===== config.mk =====
export PLATFORM = ihp-sg13g2
export DESIGN_NAME = feature_readout
export DESIGN_NICKNAME = d
export VERILOG_FILES = /design/src/rtl/feature_readout.sv
export SDC_FILE = /design/constraint.sdc
export NUM_CORES = 1
export LEC_CHECK = 0
export ABC_AREA = 1
export BUFFER_PORTS_ARGS = -buffer_cell sg13g2_buf_2
export CORE_AREA = 22 22 527 530
export DETAILED_ROUTE_END_ITERATION = 10
export DIE_AREA = 0 0 549 552
export PLACE_DENSITY = 0.51
export SLEW_MARGIN = 20
export SYNTH_ARGS = -nofsm -noshare
export SYNTH_HDL_FRONTEND = slang
export SYNTH_SLANG_ARGS = --single-unit

===== constraint.sdc =====
create_clock -name clk -period 4.55 [get_ports clk]
set_input_delay 0.91 -clock clk [delete_from_list [all_inputs] [get_ports clk]]
set_output_delay 0.91 -clock clk [all_outputs]
set_load 0.02 [all_outputs]

===== src/rtl/feature_readout.sv =====
// Feature readout: collects one frame of scattered feature writes, then streams
// it out in index order with a handshake while tracking the argmax.
package graph_pkg;
    localparam int PRECISION = 16;
endpackage

module feature_readout #(
    parameter int NUM_ENTRIES = 64,
    parameter int PRECISION   = graph_pkg::PRECISION,
    localparam int ADDR_W     = $clog2(NUM_ENTRIES)
) (
    input  logic                 clk,
    input  logic                 reset,
    input  logic [ADDR_W-1:0]    in_addr,
    input  logic [PRECISION-1:0] in_data,
    input  logic                 in_valid,
    output logic [PRECISION-1:0] m_data,
    output logic [ADDR_W-1:0]    m_idx,
    output logic                 m_last,
    output logic                 m_valid,
    input  logic                 m_ready,
    output logic [ADDR_W-1:0]    argmax_idx,
    output logic                 argmax_valid,
    output logic                 busy,
    output logic                 overrun
);

    typedef enum logic {COLLECT, DRAIN} state_t;

    state_t                      state;
    logic signed [PRECISION-1:0] buffer [NUM_ENTRIES];
    logic [NUM_ENTRIES-1:0]      written;
    logic [ADDR_W:0]             count;
    logic signed [PRECISION-1:0] max_val;
    logic [ADDR_W-1:0]           max_idx;
    logic signed [PRECISION-1:0] beat_data;
    logic [31:0]                 addr_ext;
    logic                        addr_ok;
    logic                        wr_en;
    logic                        wr_new;
    logic                        frame_done;
    logic                        hs;
    logic                        take_max;
    logic [ADDR_W-1:0]           next_idx;

    // Strict greater-than keeps the earlier (lower) index on ties.
    function automatic logic is_new_max(input logic signed [PRECISION-1:0] cand,
                                        input logic signed [PRECISION-1:0] best,
                                        input logic                        first);
        return first || (cand > best);
    endfunction

    assign addr_ext   = 32'(in_addr);
    assign addr_ok    = addr_ext < 32'(NUM_ENTRIES);
    assign wr_en      = (state == COLLECT) && in_valid && addr_ok;
    assign wr_new     = wr_en && !written[in_addr];
    assign frame_done = wr_new && (count == (ADDR_W+1)'(NUM_ENTRIES - 1));
    assign hs         = m_valid && m_ready;
    assign beat_data  = m_data;
    assign take_max   = is_new_max(beat_data, max_val, m_idx == '0);
    assign next_idx   = m_idx + ADDR_W'(1);

    // Feature storage: data only, never reset.
    always_ff @(posedge clk) begin
        if (wr_en) begin
            buffer[in_addr] <= in_data;
        end
    end

    always_ff @(posedge clk) begin
        if (reset) begin
            state        <= COLLECT;
            written      <= '0;
            count        <= '0;
            m_valid      <= 1'b0;
            m_last       <= 1'b0;
            m_data       <= '0;
            m_idx        <= '0;
            argmax_idx   <= '0;
            argmax_valid <= 1'b0;
            busy         <= 1'b0;
            overrun      <= 1'b0;
            max_val      <= '0;
            max_idx      <= '0;
        end else begin
            argmax_valid <= 1'b0;
            if (in_valid && ((state == DRAIN) || !addr_ok)) begin
                overrun <= 1'b1;
            end
            case (state)
                COLLECT: begin
                    if (wr_en) begin
                        written[in_addr] <= 1'b1;
                        if (wr_new) begin
                            count <= count + (ADDR_W+1)'(1);
                        end
                    end
                    if (frame_done) begin
                        state   <= DRAIN;
                        busy    <= 1'b1;
                        m_valid <= 1'b1;
                        m_idx   <= '0;
                        m_last  <= 1'b0;
                        // Entry 0 may be the very write that completes the frame.
                        m_data  <= (in_addr == '0) ? in_data : buffer[0];
                    end
                end
                DRAIN: begin
                    if (hs) begin
                        if (take_max) begin
                            max_val <= beat_data;
                            max_idx <= m_idx;
                        end
                        if (m_last) begin
                            state        <= COLLECT;
                            busy         <= 1'b0;
                            m_valid      <= 1'b0;
                            m_last       <= 1'b0;
                            written      <= '0;
                            count        <= '0;
                            argmax_valid <= 1'b1;
                            argmax_idx   <= take_max ? m_idx : max_idx;
                        end else begin
                            m_idx  <= next_idx;
                            m_data <= buffer[next_idx];
                            m_last <= (next_idx == ADDR_W'(NUM_ENTRIES - 1));
                        end
                    end
                end
            endcase
        end
    end

endmodule


==> run metrics, run 1 <==
outcome=complete, but fails checks; failing checks=fanout limit; gr usage total=0.102; io pins=59; die area=303000 µm²; maximum clock frequency=329 MHz; post-place setup slack=1130 ps; Seq/Total Area, Yosys=0.585; Setup crit start kind=register; Final ANT Viol Nets=0; IO buf count=58; # resized after CTS=0; Synth warnings=1; crit path max fanout=8; via count=44300; Final #Nets=7231; arrival time worst endpoint=3350 ps; Slew Limit Fails=0; Hold/Removal Path Class=reg2reg; max-fanout violation count=1; Area Overhead vs Synth=18.6%; crit end category=register; Pwr Total=26.9 mW; Ant. Diodes=0; total core area=256000 µm²; initial antenna violation count=3; H-tree levels=5; DRT iter0 DRCs=2426; syn_area_per_cell=17.0 µm²; endpoints failing setup=0; Setup TNS=0 ps; Final Cycle Share=0.669; first-pass GRT wire length=352000 µm; number of max-cap violations=0; row count=134; Vias/cell=6.13; vias in the first global route=44800; post-synth design cell area=96300 µm²; detailed placer's ending HPWL=189000 µm; chip height=552 µm; Pre-Repair DR Iteration Count=5; most frequent cells in the layout=1226 x nand2_1, 1150 x dfrbpq_1, 1150 x tiehi; Routed WL per cell=33.7 µm; worst hold margin=between 200 and 300 ps; Data required, critical path=4860 ps; Max IR drop VDD=9.01 mV; Fin Clk Skew=between 15 and 20 ps; CP Class=reg2reg; Fin. Hold Viols=0; dominant synthesized flop cell=dfrbpq_1; DRC Markers=0; starting density of the core=0.377; root buffer cell=buf_16; Final WS setup=1510 ps; RSZ-0062 raised after global routing=no; #FFs+latches synth=1150; Non-Filler Instances=approximately 7200; Cells after Synth=5659; clock sinks=1150; clock transition at the registers of the reported paths=~20 ps; n_taps=0; fraction of final layout cells sized beyond drive strength 1=0.0568; Final Core Density=0.447; Netlist cell types=35; # hold bufs at CTS=0; die width=549 µm; total gr overflow=0; power density cells=236 nW/µm²; worst slew pin tran=960 ps; Placer Congestion=approximately 0.47; Metal3 routed WL=113000 µm; Placed Area=roughly 100000 µm²; Detail Route Metal4 WL=around 6700 µm; Post-CTS Repair Setup Buffers=0; CTS tree=built; CTS Buffer Depth=4; largest net degree at the start of global routing=17; wire length on Metal2=roughly 120000 µm; Post-Place Cells=7010; worst skew pair latency=440 ps; CTS buffer count=193; commonest non-fill, non-tap cell in the layout=nand2_1; design area=114000 µm²; drt total wl=243000 µm; leakage=about 9400 nW; Slew headroom=0.617; minimum clock period=3040 ps
[final cells by class]
cell class	instances	area, µm²
clock buffers	209	9480
tie cells	1150	8350
inverters	106	662
clock inverters	1	7.26
flip-flops and latches	1150	56300
multi-input cells	3772	33100
repair buffers	832	6270
fillers	15400	141000
[power breakdown]
group	switching, mW	internal [mW]
Clock	3.30	6.68
Combinational	0.839	0.470
Sequential	0.394	15.2
[final timing paths]
path	startpoint	endpoint	slack (ps)	cells past startpoint
worst min register to register	overrun	overrun	280	2
worst max register to register	m_idx[1]	m_data[2]	1510	14
worst min-delay path	overrun	overrun	280	2
worst max-delay path	m_idx[1]	m_data[2]	1510	14
[worst max-delay path, stage by stage, from the launching register on]
cell and delay (ps):
dfrbpq_1 230, inv_1 110, nor2_1 730, buf_8 290, buf_4 160, buf_2 190
buf_1 230, a22oi_1 150, nand3_1 70, nand3_1 120, nand3_1 110, nand3_1 260
nand3_1 110, nand2_2 70, a21oi_2 60
[kinds of logic after synthesis]
family,after synthesis,synth area share
simple gates,2071,0.173
compound gates,1697,0.170
flops,1150,0.585
buf+inv,736,0.0710
xor+xnor,4,0.000603
other cells,1,0.0000754
[Yosys cell counts (all sizes together), types with 2 or more instances]
cell type  count  area share
nor2b          8     0.00090
nand4         46      0.0052
buf          630       0.064
and2          10     0.00094
a21o           2     0.00026
a21oi        135       0.014
dfrbpq      1150        0.59
nand2b        22      0.0022
xnor2          2     0.00030
nor3          19      0.0022
inv          106      0.0069
nor2         159       0.013
nand3b         4     0.00053
a22oi        508       0.057
nor4           5     0.00079
o21ai       1052       0.099
nand3        536       0.051
xor2           2     0.00030
nand2       1261       0.096
[per-layer routing]
metal / track usage / part of all wire / up-vias
Metal1: - / - / 22400
Metal2: 0.239 / 0.51 / 21100
Metal3: 0.172 / 0.46 / 776
Metal4: 0.00115 / 0.028 / 12
Metal5: 0 / 0.00061 / -
[sequential cells by signal, indices dropped and copies added (netlist names)]
register	flops
m_last	1
m_idx	6
argmax_valid	1
buffer	1024
state	1
written	64
max_idx	6
max_val	16
overrun	1
argmax_idx	6
m_data	16
count	7
busy	1
(Power assumes the default switching activity.)
==> run 2: changes to the inputs <==
clock period = 3.09 ns   (was 4.55 ns; I/O delays follow)
==> run 2 against run 1 <==
Sequential power rose by 47%. Wire length rose by 1.9%. Sequential cell count did not move. Setup slack got worse by 1200 ps. Clock power rose by 48%. Clock-buffer cell count did not move. Power rose by 47%. The flow still finishes with violations (fanout limit). Hold slack improved by 2.2 ps. Clock skew rose by 1.4 ps. Critical endpoint is now m_data[11]. Final cell count rose by 1.6%. Global-route usage rose by 0.18 points.
==> run metrics, run 2 (same netlist as run 1, synthesis figures left out) <==
Fin Clk Skew=18.9 ps (+1.40 ps); GR Metal3 Demand/Resource=0.182 (+0.00976); R2R setup slack=280 ps (-1220 ps); Metal4 GRT Util=0.00326 (+0.00212); vias in the first global route=44900 (+0.29%); CP Class=reg2reg; Hold/Removal Path Class=reg2reg; initial antenna violation count=2 (-1); Reg2Reg Depth=13 (-1); first-pass GRT wire length=356000 µm (+1.3%); IO buf count=58 (unchanged); hold endpoint=count[2]; crit end category=register; power density cells=344 nW/µm² (+46%); worst slew pin tran=605 ps (-355 ps); CTS Buffer Depth=4 (unchanged); root buffer cell=buf_16; total gr overflow=0 (unchanged); Non-Filler Instances=7334 (+1.6%); Final #Nets=7345 (+1.6%); die width=549 µm (unchanged); Area Overhead vs Synth=19.7%; Routed WL per cell=33.8 µm (+0.32%); Psw=6.72 mW (+48%); failing checks=fanout limit; DRT iter0 DRCs=2248 (-7.3%); detailed placer's ending HPWL=192000 µm (+1.7%); drt total wl=248000 µm (+1.9%); Post-CTS Repair Setup Buffers=0 (unchanged); Data required, critical path=3390 ps (-1470 ps); Ant. Diodes=0 (unchanged); routing usage on Metal2=0.233 (-0.00637); Comb power frac=0.048 (about the same); Slew headroom=0.759 (+0.142); Largest register FFs=1024 (unchanged); die area=303000 µm² (unchanged); Setup TNS=0 ps (unchanged); crit path cell chain=nand2_1 -> inv_2 -> nand2_2 -> xnor2_1 -> inv_1 -> buf_2 -> buf_1 -> a21oi_1 -> nor3_1 -> a21o_1 -> a21oi_1 -> nand2b_1 -> a21oi_1; Fin. Hold Viols=0 (unchanged); leakage=9360 nW (-0.33%); Final Core Density=0.451 (+0.00425); Final WS setup=284 ps (-1220 ps); post-place setup slack=392 ps (-740 ps); clock sinks=1150 (unchanged); minimum clock period=2810 ps (-237 ps); gr usage total=0.103 (+0.00184); CP max stage cell=inv_1; Max IR drop VDD=23.9 mV (+170%); outcome=complete, but fails checks; R2R Path Start=m_idx[0]; total core area=256000 µm² (unchanged); Vias/cell=6.08 (-0.84%); RSZ-0062 raised after global routing=no; CTS buffer count=193 (unchanged); # hold bufs at CTS=0 (unchanged); DRC Markers=0 (unchanged); R2R Path End=m_data[11]; crit path max fanout=8 (unchanged); switching share of power=0.169 (+0.000667); fraction of final layout cells sized beyond drive strength 1=0.0668 (+0.0100); largest net degree at the start of global routing=17 (unchanged); Placed Area=106000 µm² (+1.0%); chip height=552 µm (unchanged); CTS tree=built; # resized after CTS=0 (unchanged); CP startpoint=m_idx[0]; worst skew pair latency=440 ps (about the same); min-delay src=count[2]; via count=44600 (+0.73%); Post-Place Cells=7124 (+1.6%); Pre-Repair DR Iteration Count=5 (unchanged); n_taps=0 (unchanged); Pwr Total=39.7 mW (+47%); number of max-cap violations=0 (unchanged); Hold Crit Depth=2 (unchanged); Final Cycle Share=0.908 (+0.239); most frequent cells in the layout=1226 x nand2_1, 1150 x dfrbpq_1, 1150 x tiehi; max-fanout violation count=1 (unchanged); Slew Limit Fails=0 (unchanged); maximum clock frequency=356 MHz (+8.4%); Clock power frac=0.372 (about the same); design area=115000 µm² (+0.95%); row count=134 (unchanged); io pins=59 (unchanged); GR peak layer=Metal2; Placer Congestion=0.491 (+3.9%); Setup crit start kind=register; Sequential Power Share=0.580 (about the same); biggest regs=buffer x1024, written x64; endpoints failing setup=0 (unchanged); worst hold margin=281 ps (+2.19 ps); Final ANT Viol Nets=0 (unchanged); Most common cell on crit path=a21oi_1; Biggest register=buffer; crit-path max cell delay=380 ps (-350 ps); starting density of the core=0.377 (unchanged); commonest non-fill, non-tap cell in the layout=nand2_1; arrival time worst endpoint=3110 ps (-240 ps); Internal=33.0 mW (+47%); H-tree levels=5 (unchanged); clock transition at the registers of the reported paths=30 ps (about the same)
## run 2: worst max-delay path by stage
stage | end | slack (ps) | depth (start not counted)
floorplan | m_idx[1] | 1180 | 17
global placement | m_data[3] | 400 | 13
detailed placement | m_data[11] | 390 | 13
CTS | m_data[3] | 370 | 13
global route | m_data[11] | 180 | 14
finish | m_data[11] | 280 | 13
## run 2: area by class of cell
type	instances	area (µm²)
fill	15200	140000
sequential	1150	56300
clock inverter	1	7.26
clock buffer	209	9480
inverter	106	662
timing repair buffer	946	7350
tie	1150	8350
multi-input combinational	3772	33100
## run 2: critical path, delay by kind of cell, from the launching register on
kind / cells / cell delay (ps)
flip-flops: 1 / 240
AND/OR/NAND/NOR: 4 / 700
AO/OA/AOI/OAI: 4 / 450
XOR/XNOR: 1 / 170
buffers and inverters: 4 / 1110
## run 2: power by group through the flow
stage                     registers [mW]  logic, mW  clock network, mW
after floorplan                     23.0       1.38                  0
after detailed placement            23.2       1.88                  0
after CTS                           23.0       1.89               14.8
after global routing                23.1       2.19               15.4
after global placement              23.2       1.84                  0
final                               23.0       1.92               14.8
## run 2: layer usage
metal	routed length, µm	vias to the layer above
Metal3	119000	899
Metal1	-	22700
Metal2	121000	21000
Metal5	183	-
Metal4	7980	6
==> run 3: changes to the inputs <==
CORE_AREA = 22 22 520 523   (was 22 22 527 530)
DIE_AREA = 0 0 542 545   (was 0 0 549 552)
PLACE_DENSITY = 0.53   (was 0.51)
==> run 3 against run 2 <==
Sequential cell count stayed put. Critical path depth is 3 higher. Non-clock buffer count is 7 lower. Clock skew is 11 ps lower. Power is 0.17% lower. Global-route usage hardly changed. First-iteration DRC count is 5.6% higher. Clock-buffer cell count stayed put. Setup slack better by 340 ps. The run still ends with fanout limit unresolved.
==> run metrics, run 3 (same netlist as run 1, synthesis figures left out) <==
# resized after CTS=0 (unchanged); # hold bufs at CTS=0 (unchanged); detailed placer's ending HPWL=185000 µm (-3.4%); multi-input logic area=33100 µm² (unchanged); maximum clock frequency=406 MHz (+14%); drt total wl=242000 µm (-2.6%); Data required, critical path=3390 ps (about the same); outcome=complete, but fails checks; die width=542 µm (-1.3%); Slew Limit Fails=0 (unchanged); Biggest register=buffer; io pins=59 (unchanged); arrival time worst endpoint=2760 ps (-350 ps); Placer Congestion=0.476 (-3.0%); crit-path max cell delay=260 ps (-120 ps); Final ANT Viol Nets=0 (unchanged); power density cells=344 nW/µm² (-0.17%); Hold/Removal Path Class=reg2reg; Post-CTS Repair Setup Buffers=0 (unchanged); n_taps=0 (unchanged); initial antenna violation count=4 (+2); GR peak layer=Metal2; number of max-cap violations=0 (unchanged); CP Class=reg2reg; crit end category=register; Routed WL per cell=33.0 µm (-2.5%); Max IR drop VDD=13.6 mV (-43%); fraction of final layout cells sized beyond drive strength 1=0.0669 (about the same); Setup crit start kind=register; Final #Nets=7338 (-0.095%); total core area=248000 µm² (-2.8%); GR Metal3 Demand/Resource=0.174 (-0.00783); routing usage on Metal2=0.243 (+0.0101); Setup TNS=0 ps (unchanged); total gr overflow=0 (unchanged); commonest non-fill, non-tap cell in the layout=nand2_1; die area=295000 µm² (-2.5%); via count=44700 (+0.22%); clock transition at the registers of the reported paths=30 ps (about the same); Fin Clk Skew=8.25 ps (-10.6 ps); endpoints failing setup=0 (unchanged); crit path cell chain=inv_1 -> nand2_1 -> nand2_1 -> buf_4 -> inv_2 -> buf_8 -> buf_1 -> buf_2 -> nand3_1 -> nand3_1 -> nand3_1 -> nand3_1 -> buf_1 -> nand3_1 -> nand2_2 -> a21oi_2; Largest register FFs=1024 (unchanged); root buffer cell=buf_16; worst skew pair latency=430 ps (about the same); CTS Buffer Depth=4 (unchanged); clock sinks=1150 (unchanged); worst slew pin tran=705 ps (+99.4 ps); chip height=545 µm (-1.3%); failing checks=fanout limit; Area Overhead vs Synth=19.7% (unchanged); largest net degree at the start of global routing=17 (unchanged); vias in the first global route=44700 (-0.36%); Final Cycle Share=0.796 (-0.112); Pre-Repair DR Iteration Count=5 (unchanged); DRC Markers=0 (unchanged); CTS tree=built; minimum clock period=2460 ps (-345 ps); H-tree levels=5 (unchanged); CP max stage cell=dfrbpq_1; Pwr Total=39.6 mW (-0.17%); row count=132 (-1.5%); starting density of the core=0.388 (+0.0109); Metal4 GRT Util=0.00182 (-0.00144); CTS buffer count=193 (unchanged); FF/Latch Area=56300 µm² (unchanged); first-pass GRT wire length=349000 µm (-2.2%); gr usage total=0.103 (-0.000323); Slew headroom=0.719 (-0.0396); max-fanout violation count=1 (unchanged); Final Core Density=0.464 (+0.0130); biggest regs=buffer x1024, written x64; most frequent cells in the layout=1226 x nand2_1, 1150 x dfrbpq_1, 1150 x tiehi; RSZ-0062 raised after global routing=no; DRT iter0 DRCs=2375 (+5.6%); Most common cell on crit path=nand3_1; fillers=14800 (-3.2%); Fin. Hold Viols=0 (unchanged); crit path max fanout=8 (unchanged); leakage=8890 nW (-4.9%); IO buf count=58 (unchanged); Vias/cell=6.10 (+0.28%)
[run 3: cell count changes in the layout (fill, tap and decap cells not counted)]
cell,change
buf_2,-3
buf_4,+1
buf_1,-7
buf_8,+2
antennanp,+3
[run 3: cell type report]
class,count,share of cell area
inverter,106,0.00574
multi-input combinational,3772,0.287
timing repair buffer,939,0.0636
tie,1150,0.0724
sequential,1150,0.489
clock buffer,209,0.0822
clock inverter,1,0.0000630
antenna,3,0.000142
[run 3: power breakdown]
group / total, mW / internal, mW / switching, mW
logic: 1.89 / 0.701 / 1.19
registers: 23.0 / 22.4 / 0.587
clock network: 14.7 / 9.84 / 4.88
total: 39.6 / 33.0 / 6.65
[run 3: per-stage QoR]
step	setup WS, ps	hold WS [ps]	area, µm²	cells
finish	629	281	115000	7330
floorplan	1180	262	105000	6808
global route	344	296	115000	7330
CTS	549	287	115000	7327
detailed placement	331	279	106000	7117
global placement	402	275	106000	7117
[run 3: path summary, 6_finish.rpt]
check                start    endpoint  slack [ps]  cells after the start
setup / recovery  m_idx[2]  m_data[15]         630                     16
hold / removal     overrun     overrun         280                      2
setup reg to reg  m_idx[2]  m_data[15]         630                     16
hold reg to reg    overrun     overrun         280                      2
[run 3: layer usage]
metal	routed length [µm]	vias to the layer above
Metal1	-	22700
Metal2	122000	21100
Metal3	112000	884
Metal4	7110	14
Metal5	120	-
[run 3: critical path: cells and delay by family (launching register included)]
family	cells	cell delay, ps
buffers and inverters	7	1040
AOI/OAI and AO/OA	1	50
DFF	1	260
and+or+nand+nor	8	990
